### src/rtl/cmd_decoder_pkg.sv
// Shared command codes, echo FSM encoding and small helpers for cmd_decoder.
package cmd_decoder_pkg;

    localparam logic [7:0] CMD_ON     = 8'hEE;
    localparam logic [7:0] CMD_OFF    = 8'h55;
    localparam logic [7:0] CMD_TOGGLE = 8'hC3;

    localparam int unsigned CLK_FREQ  = 24000000;

    typedef enum logic [1:0] {
        IDLE = 2'd0,
        REQ  = 2'd1,
        BUSY = 2'd2
    } echo_state_e;

    // True when the byte is one of the three command codes
    function automatic logic is_cmd(input logic [7:0] code);
        return (code == CMD_ON) || (code == CMD_OFF) || (code == CMD_TOGGLE);
    endfunction

    // Increment that sticks at all-ones
    function automatic logic [7:0] sat_inc(input logic [7:0] value);
        return (value == 8'hFF) ? value : value + 8'd1;
    endfunction

endpackage

### src/rtl/cmd_decoder_link_watchdog.sv
// Link watchdog: counts cycles while enabled, pulses expire_c after WDT_CYCLES.
module link_watchdog #(
    parameter int unsigned WDT_CYCLES = 240000000
) (
    input  logic clk,
    input  logic reset,
    input  logic enable,
    input  logic clear,
    output logic expire_c
);

    localparam int unsigned CW = $clog2(WDT_CYCLES + 1);
    localparam logic [CW-1:0] LAST = CW'(WDT_CYCLES - 1);

    logic [CW-1:0] cnt;

    // Expiry is flagged on the cycle the count would reach WDT_CYCLES
    assign expire_c = enable && (cnt == LAST);

    // Counter: cleared by command, held at zero while disabled, wraps on expiry
    always_ff @(posedge clk or negedge reset) begin
        if (!reset) begin
            cnt <= '0;
        end else if (clear || !enable || expire_c) begin
            cnt <= '0;
        end else begin
            cnt <= cnt + CW'(1);
        end
    end

endmodule

### src/rtl/cmd_decoder.sv
// Command decoder: gate control from main-board bytes, echo to uart_tx, link watchdog.
module cmd_decoder
    import cmd_decoder_pkg::*;
#(
    parameter int unsigned WDT_CYCLES   = 240000000,
    parameter int unsigned ECHO_TIMEOUT = 2400
) (
    input  logic       clk,
    input  logic       reset,
    input  logic [7:0] data_received,
    input  logic       rx_done,
    input  logic       parity_error,
    input  logic       tx_busy,
    output logic [7:0] data_to_tx,
    output logic       start_tx,
    output logic       gate_en,
    output logic       wdt_trip,
    output logic       cmd_err,
    output logic [7:0] err_count
);

    localparam int unsigned TW = $clog2(ECHO_TIMEOUT + 1);
    localparam logic [TW-1:0] TLAST = TW'(ECHO_TIMEOUT - 1);

    echo_state_e   state, state_d;
    logic [TW-1:0] timer, timer_d;
    logic [7:0]    data_d;
    logic [7:0]    err_count_d;
    logic          start_d, gate_d, trip_d, err_d;
    logic          accept, reject, wdt_expire_c;

    // Parity error wins over decode
    assign accept = rx_done && !parity_error && is_cmd(data_received);
    assign reject = rx_done && !accept;

    link_watchdog #(
        .WDT_CYCLES (WDT_CYCLES)
    ) u_wdt (
        .clk      (clk),
        .reset    (reset),
        .enable   (gate_en),
        .clear    (accept),
        .expire_c (wdt_expire_c)
    );

    // State and registered outputs
    always_ff @(posedge clk or negedge reset) begin
        if (!reset) begin
            state      <= IDLE;
            timer      <= '0;
            start_tx   <= 1'b0;
            data_to_tx <= 8'h00;
            gate_en    <= 1'b0;
            wdt_trip   <= 1'b0;
            cmd_err    <= 1'b0;
            err_count  <= 8'h00;
        end else begin
            state      <= state_d;
            timer      <= timer_d;
            start_tx   <= start_d;
            data_to_tx <= data_d;
            gate_en    <= gate_d;
            wdt_trip   <= trip_d;
            cmd_err    <= err_d;
            err_count  <= err_count_d;
        end
    end

    // Next state: gate/watchdog update, echo handshake, error pulse
    always_comb begin
        state_d     = state;
        timer_d     = timer;
        start_d     = start_tx;
        data_d      = data_to_tx;
        gate_d      = gate_en;
        trip_d      = wdt_trip;
        err_d       = reject;

        // A command in the expiry cycle takes priority over the trip
        if (accept) begin
            case (data_received)
                CMD_ON:  gate_d = 1'b1;
                CMD_OFF: gate_d = 1'b0;
                default: gate_d = ~gate_en;
            endcase
            trip_d = 1'b0;
        end else if (wdt_expire_c) begin
            gate_d = 1'b0;
            trip_d = 1'b1;
        end

        case (state)
            IDLE: begin
                if (accept) begin
                    state_d = REQ;
                    start_d = 1'b1;
                    data_d  = data_received;
                    timer_d = '0;
                end
            end
            REQ: begin
                if (accept) begin
                    err_d = 1'b1;
                end
                if (tx_busy) begin
                    start_d = 1'b0;
                    state_d = BUSY;
                end else if (timer == TLAST) begin
                    start_d = 1'b0;
                    err_d   = 1'b1;
                    state_d = IDLE;
                end else begin
                    timer_d = timer + TW'(1);
                end
            end
            BUSY: begin
                if (accept) begin
                    err_d = 1'b1;
                end
                if (!tx_busy) begin
                    state_d = IDLE;
                end
            end
            default: begin
                state_d = IDLE;
                start_d = 1'b0;
            end
        endcase

        err_count_d = err_d ? sat_inc(err_count) : err_count;
    end

endmodule

### config.mk
export PLATFORM = ihp-sg13g2
export DESIGN_NAME = cmd_decoder
export DESIGN_NICKNAME = d
export VERILOG_FILES = /design/src/rtl/cmd_decoder_pkg.sv /design/src/rtl/cmd_decoder_link_watchdog.sv /design/src/rtl/cmd_decoder.sv
export SDC_FILE = /design/constraint.sdc
export NUM_CORES = 1
export LEC_CHECK = 0
export BUFFER_PORTS_ARGS = -buffer_cell sg13g2_buf_2
export CORE_MARGIN = 22
export CORE_UTILIZATION = 58
export DETAILED_ROUTE_END_ITERATION = 8
export HOLD_SLACK_MARGIN = 0.08
export PLACE_DENSITY = 0.86
export SYNTH_ARGS = -nofsm -noshare
export SYNTH_HDL_FRONTEND = slang
export SYNTH_SLANG_ARGS = --single-unit
### constraint.sdc
create_clock -name clk -period 1.75 [get_ports clk]
set_clock_uncertainty 0.15 [all_clocks]
set_input_delay 0.0875 -clock clk [delete_from_list [all_inputs] [get_ports clk]]
set_output_delay 0.0875 -clock clk [all_outputs]
set_load 0.01 [all_outputs]
==> summary.md, run 1 <==
| Metric | Value |
|---|---|
| Synthesized-area fraction occupied by ao, oa, aoi and oai cells | `2.33%` |
| Final count of hold timing violations | `0` |
| Post-synthesis cell count | `285` |
| Post-route ant nets | `0` |
| Critical Path RT | `1.79 ns` |
| RePlAce Congestion | `0.526` |
| Pins over their fanout limit | `1` |
| Highest-delay cell along the critical path | `sg13g2_dlygate4sd3_1` |
| Well-tap cell count | `0` |
| Leading cell types in the layout, fill and taps excluded | `62 x sg13g2_dfrbpq_1, 45 x sg13g2_nor2_1, 34 x sg13g2_buf_2, 21 x sg13g2_xnor2_1, 20 x sg13g2_xor2_1` |
| Post-synthesis mux area share | `2.33%` |
| Switch Pwr | `0.570 mW` |
| Global-route wire length before repair | `13.7 mm` |
| Share of the clock period used by the worst path after layout | `95.3%` |
| Buffers and inverters on the worst path | `4` |
| Worst Path Class, Setup | `primary input to register` |
| Avg WL per Cell | `24.2 um` |
| Largest voltage drop on the vdd net | `3880 uV` |
| Clock Tree Root | `sg13g2_buf_4` |
| Largest net degree at the start of global routing | `17` |
| Startpoint class of the critical path | `primary input` |
| FF+latch count, synth | `62` |
| Vias per inst | `6.11` |
| Detailed-route DRC error count | `0` |
| Proportion of power drawn by the clock network | `30.9%` |
| Global-route usage over all layers | `6.28%` |
| Clock-pin slew of the registers on the worst-case setup and hold paths | `0.03 ns` |
| Crit-path most repeated cell | `sg13g2_dlygate4sd3_1` |
| Crit-path cells | `dlygate4sd3_1, buf_2, nand3b_1, nor3_1, dlygate4sd3_1, a21oi_1, dlygate4sd3_1, o21ai_1` |
| Most common library cell in the layout ignoring fill and taps | `sg13g2_dfrbpq_1` |
| Worst slew margin | `87.8%` |
| Number of max-capacitance violations reported | `0` |
| Worst setup path startpoint | `data_received[4]` |
| Row Count | `25` |
| Startpoint of the worst register-to-register path | `u_wdt.cnt[1]` |
| Combinational family with the most area after synthesis | `simple AND/OR/NAND/NOR gates` |
| Area delta synth->final | `15.7%` |
| Floorplan core area | `9120 um^2` |
| Post-route worst hold slack | `0.101 ns` |
| Unrepaired setup endpoints after global routing | `false` |
| Distinct cell type count of the synthesized netlist | `31` |
| Starting utilization of the core area | `59.7%` |
| Number of buffers between clock root and the deepest sink | `2` |
| Fraction of final layout cells with drive strength greater than 1 | `15.9%` |
| End-of-flow core utilization | `69.1%` |
| Die Y-Extent | `141 um` |
| Path category of the worst min-delay check | `primary input to register` |
| Post-synthesis simple-gate area fraction | `24.3%` |
| Sum of overflow across all layers after global routing | `0` |
| Detailed-route wire length | `8.66 mm` |
| Int Power | `2.85 mW` |
| TritonRoute pass-1 iters | `4` |
| Number of warnings reported in the yosys synthesis log | `1` |
| Antenna diode count | `0` |
| # Post-CTS Setup Buffers | `0` |
| Worst-case setup margin in the final layout | `0.0817 ns` |
| Die Area | `19800 um^2` |
| Post-Place Worst Slack | `0.208 ns` |
| CP Max Fanout | `4` |
| Power density over the cells | `544 nW/um^2` |
| F_max | `599 MHz` |
| Layout net count | `371` |
| Family with the most delay on the worst path | `buffers and inverters` |
| Comb pwr share | `7.6%` |
| Count of endpoints failing setup in the final report | `0` |
| Half-perimeter wire length after detailed placement | `6.22 mm` |
| Number of H-tree levels | `4` |
| CP Capture Type | `register` |
| Clock network latency to the later pin of the worst-skew pair | `0.32 ns` |
| Post-layout minimum cycle time | `1.67 ns` |
| TritonCTS clock tree | `done` |
| XOR/XNOR share of the synthesized area | `10.9%` |
| Result of the run | `finished with violations` |
| TritonCTS sink count | `62` |
| Die X-Extent | `141 um` |
| Number of global-route vias before repair | `2217` |
| Number of clock buffers inserted by TritonCTS | `17` |
| Leakage power | `220 nW` |
| Switching power share of the total | `16.6%` |
| Via count of the routed design | `2186` |
| Critical Path AT | `1.71 ns` |
| Iteration-0 DRC count of the detailed router | `138` |
| I/O pin cnt | `33` |
| Min-delay src | `parity_error` |
| Maximum single-stage delay on the critical path | `0.40 ns` |
| Aggregate negative setup slack | `0 ns` |
| Number of port buffers | `32` |
| Flop pwr share | `61.4%` |
| Number of slew-limit violations in the final report | `0` |
| Average cell area after synthesis | `19.1 um^2` |
| Number of antenna violations at the first check in global routing | `0` |
| Syn Std Cell Area | `5440 um^2` |
| Violated checks | `max-fanout violations` |
| Post-synthesis net count | `298` |
| Sequential cell area fraction in the yosys report | `55.8%` |
| Worst-margin pin slew | `0.306 ns` |
## per-stage QoR
step / cells / instance area (um^2) / total power [mW]
3_3_place_gp: 327 / 5700 / 2.35
3_5_place_dp: 327 / 5700 / 2.36
5_1_grt: 358 / 6300 / 3.53
4_1_cts: 358 / 6300 / 3.44
2_1_floorplan: 285 / 5440 / 2.24
6_report: 358 / 6300 / 3.42
## routing by layer
metal | wire [um] | up-vias | track usage [%]
Metal5 | 0 | - | 0
Metal4 | 118 | 0 | 0.0237
Metal3 | 3640 | 36 | 9.55
Metal2 | 4910 | 987 | 16.4
Metal1 | - | 1163 | -
## worst paths after layout
check / endpoint / slack (ns) / depth (start not counted)
setup / recovery: gate_en / 0.08 / 8
hold reg to reg: err_count[4] / 0.15 / 2
setup reg to reg: wdt_trip / 0.15 / 6
hold / removal: gate_en / 0.10 / 5
max in group asynchronous: u_wdt.cnt[12] / 0.72 / 4
min in group asynchronous: data_to_tx[4] / 0.22 / 2
## worst min-delay path, stage by stage
cell and delay (ns):
sg13g2_buf_2 0.06, sg13g2_or4_1 0.09, sg13g2_o21ai_1 0.12, sg13g2_nand2_1 0.10
sg13g2_o21ai_1 0.07
## final cells by class
class | instances | area, um^2
clock buffer | 17 | 392
clock inverter | 2 | 10.9
fill | 392 | 2820
inverter | 12 | 65.3
multi-input combinational | 203 | 2170
sequential | 62 | 3040
timing repair buffer | 62 | 621
## cell families (layout without fill, tap and decap cells)
logic type,count (synthesis),in the layout
AO/OA/AOI/OAI,13,13
XOR/XNOR,41,41
buffers and inverters,20,93
flip-flops,62,62
multiplexers,7,7
AND/OR/NAND/NOR,142,142
## power by group through the flow
| stage | Combinational [mW] | Clock, mW | Sequential (mW) |
|---|---|---|---|
| 4_1_cts | 0.264 | 1.08 | 2.10 |
| 6_report | 0.261 | 1.06 | 2.10 |
| 5_1_grt | 0.287 | 1.13 | 2.11 |
| 3_3_place_gp | 0.235 | 0 | 2.12 |
| 2_1_floorplan | 0.113 | 0 | 2.12 |
| 3_5_place_dp | 0.242 | 0 | 2.12 |
## repair_timing
action                                  4_1_cts  5_1_grt
endpoints found under the setup margin        0        0
hold endpoints to repair                     42        0
hold buffers                                 12        0
resized for setup                             0        0
## cells in the mapped netlist
cell type | count | area share (%)
sg13g2_nor2b_1 | 2 | 0.33
sg13g2_nor2_1 | 45 | 6.0
sg13g2_nor3_2 | 1 | 0.30
sg13g2_and2_1 | 7 | 1.2
sg13g2_buf_8 | 4 | 1.7
sg13g2_a21oi_1 | 5 | 0.83
sg13g2_o21ai_1 | 4 | 0.67
sg13g2_mux2_1 | 7 | 2.3
sg13g2_nand2_1 | 18 | 2.4
sg13g2_xnor2_1 | 21 | 5.6
sg13g2_inv_1 | 12 | 1.2
sg13g2_nor4_1 | 5 | 1.0
sg13g2_buf_2 | 1 | 0.17
sg13g2_and4_1 | 8 | 2.1
sg13g2_a21o_1 | 1 | 0.23
sg13g2_xor2_1 | 20 | 5.3
sg13g2_nor3_1 | 5 | 0.83
sg13g2_buf_1 | 1 | 0.13
sg13g2_buf_4 | 1 | 0.27
sg13g2_or4_1 | 2 | 0.53
sg13g2_nand3_1 | 14 | 2.3
sg13g2_and3_1 | 6 | 1.4
sg13g2_a22oi_1 | 3 | 0.60
sg13g2_nand3b_1 | 5 | 1.2
sg13g2_nand2b_1 | 3 | 0.50
sg13g2_nand4_1 | 15 | 3.0
sg13g2_and2_2 | 1 | 0.20
sg13g2_buf_16 | 1 | 0.83
sg13g2_nor2_2 | 4 | 0.80
sg13g2_or2_1 | 1 | 0.17
sg13g2_dfrbpq_1 | 62 | 56
## registers in the layout (all words and copies together), names as in the netlist
signal / cells
start_tx: 1
err_count: 8
data_to_tx: 8
state: 2
gate_en: 1
cmd_err: 1
timer: 12
u_wdt.cnt: 28
wdt_trip: 1
Power figures use the tool's default switching activity.
==> run 2: changes to the inputs <==
Settings changed: CORE_MARGIN 22 to unset.
==> summary.md, run 2 (synthesis results as in run 1) <==
| Metric | Value |
|---|---|
| Min-delay src | `data_received[5]` |
| TritonCTS clock tree | `done` |
| Global-route usage over all layers | `7.53%` |
| Path category of the worst min-delay check | `primary input to register` |
| CP Capture Type | `register` |
| I/O pin cnt | `33` |
| Result of the run | `finished with violations` |
| Die Area | `17400 um^2` |
| Avg WL per Cell | `24.7 um` |
| Comb pwr share | `7.9%` |
| Startpoint of the worst register-to-register path | `timer[7]` |
| Fill count | `370` |
| Starting utilization of the core area | `59.7%` |
| Crit-path cells | `dlygate4sd3_1, buf_2, nand3b_1, nor3_2, dlygate4sd3_1, a21oi_1, dlygate4sd3_1, o21ai_1` |
| Number of antenna violations at the first check in global routing | `0` |
| Sum of overflow across all layers after global routing | `0` |
| Post-route ant nets | `0` |
| Worst setup path startpoint | `data_received[4]` |
| RePlAce Congestion | `0.575` |
| Highest-delay cell along the critical path | `sg13g2_dlygate4sd3_1` |
| CP Max Fanout | `4` |
| Detailed-route DRC error count | `0` |
| Pins over their fanout limit | `1` |
| Int Power | `2.86 mW` |
| Worst-margin pin slew | `0.317 ns` |
| Well-tap cell count | `0` |
| Via count of the routed design | `2188` |
| Violated checks | `max-fanout violations` |
| Number of port buffers | `32` |
| Global-route wire length before repair | `14.6 mm` |
| Number of slew-limit violations in the final report | `0` |
| Area delta synth->final | `16.3%` |
| F_max | `598 MHz` |
| Regs by FF count | `u_wdt.cnt: 28 flops, timer: 12 flops` |
| Largest net degree at the start of global routing | `17` |
| Die Y-Extent | `132 um` |
| Final count of hold timing violations | `0` |
| Fraction of final layout cells with drive strength greater than 1 | `16.4%` |
| Power density over the cells | `547 nW/um^2` |
| Startpoint class of the critical path | `primary input` |
| Switching power share of the total | `17.4%` |
| Critical Path AT | `1.71 ns` |
| Number of max-capacitance violations reported | `0` |
| Worst slew margin | `87.3%` |
| Number of buffers between clock root and the deepest sink | `2` |
| Leading cell types in the layout, fill and taps excluded | `62 x sg13g2_dfrbpq_1, 45 x sg13g2_nor2_1, 35 x sg13g2_buf_2, 21 x sg13g2_xnor2_1, 20 x sg13g2_xor2_1` |
| Largest voltage drop on the vdd net | `8530 uV` |
| Instance area at placement | `5710 um^2` |
| Number of H-tree levels | `4` |
| Flop pwr share | `60.8%` |
| Antenna diode count | `0` |
| Vias per inst | `6.08` |
| Clock-pin slew of the registers on the worst-case setup and hold paths | `0.03 ns` |
| Floorplan core area | `9120 um^2` |
| Clock Tree Root | `sg13g2_buf_4` |
| Count of endpoints failing setup in the final report | `0` |
| R2r worst-path depth | `7` |
| Unrepaired setup endpoints after global routing | `false` |
| Iteration-0 DRC count of the detailed router | `216` |
| Switch Pwr | `0.603 mW` |
| Final instance area | `6330 um^2` |
| Number of clock buffers inserted by TritonCTS | `17` |
| Largest register by flop count | `u_wdt.cnt` |
| Aggregate negative setup slack | `0 ns` |
| Clock network latency to the later pin of the worst-skew pair | `0.33 ns` |
| Leakage power | `223 nW` |
| Most common library cell in the layout ignoring fill and taps | `sg13g2_dfrbpq_1` |
| Share of the clock period used by the worst path after layout | `95.5%` |
| Number of flip-flops in the largest register | `28` |
| Maximum single-stage delay on the critical path | `0.40 ns` |
| Row Count | `25` |
| Post-layout minimum cycle time | `1.67 ns` |
| Layout net count | `373` |
| Detailed-route wire length | `8.88 mm` |
| Critical Path RT | `1.79 ns` |
| Worst Path Class, Setup | `primary input to register` |
| Half-perimeter wire length after detailed placement | `6.24 mm` |
| TritonCTS sink count | `62` |
| TritonRoute pass-1 iters | `4` |
| Hold depth | `5` |
| Crit-path most repeated cell | `sg13g2_dlygate4sd3_1` |
| Number of global-route vias before repair | `2310` |
| Proportion of power drawn by the clock network | `31.3%` |
| Die X-Extent | `132 um` |
run 2: changes by cell type in the layout (fill, tap and decap cells not counted):
cell                  previous run  this run
sg13g2_dlygate4sd3_1            12        13
sg13g2_buf_2                    34        35
sg13g2_nor3_2                    1         2
sg13g2_nor3_1                    5         4
run 2: worst paths after layout:
check,to,slack (ns)
setup / recovery,gate_en,0.08
hold / removal,gate_en,0.12
setup reg to reg,err_count[2],0.15
hold reg to reg,err_count[3],0.16
max in group asynchronous,timer[6],0.72
min in group asynchronous,data_to_tx[6],0.21
run 2: stage by stage:
step	hold WS [ns]	std cells	util [%]	total power, mW	setup WS [ns]
after floorplan	0.0168	285	-	2.24	0.455
after global placement	0.103	328	62.6	2.35	0.219
after detailed placement	0.111	328	62.6	2.36	0.191
after CTS	0.0983	360	69.3	3.47	0.0915
after global routing	0.128	360	69.4	3.56	0.0215
final	0.121	360	69.4	3.46	0.0786
run 2: worst max-delay path, delay by kind of cell:
family | cells | cell delay, ns
AND/OR/NAND/NOR | 2 | 0.28
buffers and inverters | 4 | 1.23
AO/OA/AOI/OAI | 2 | 0.12
run 2: power by group through the flow:
stage          clock [mW]  sequential, mW  combinational [mW]
2_1_floorplan           0            2.12               0.113
5_1_grt              1.16            2.11               0.296
4_1_cts              1.09            2.10               0.270
3_5_place_dp            0            2.12               0.243
3_3_place_gp            0            2.12               0.233
6_report             1.08            2.10               0.272
run 2: area by class of cell:
type                    count  area (um^2)  share of cell area, %
flip-flops and latches     62         3040                   48.0
multi-input cells         203         2180                   34.4
repair buffers             64          646                   10.2
clock buffers              17          392                   6.19
inverters                  12         65.3                   1.03
clock inverters             2         10.9                  0.172
run 2: metal layers:
layer   vias to the layer above  global-route usage [%]  wire [um]
Metal1                     1167                       -          -
Metal2                      987                    20.6       5190
Metal3                       32                    10.8       3560
Metal4                        2                       0        116
Metal5                        -                       0         15
run 2: repair_timing:
action	in CTS	in global routing
setup endpoints to repair	0	1
resized for setup	0	1
setup buffers	0	0
hold endpoints to repair	40	0
hold buffers	13	0
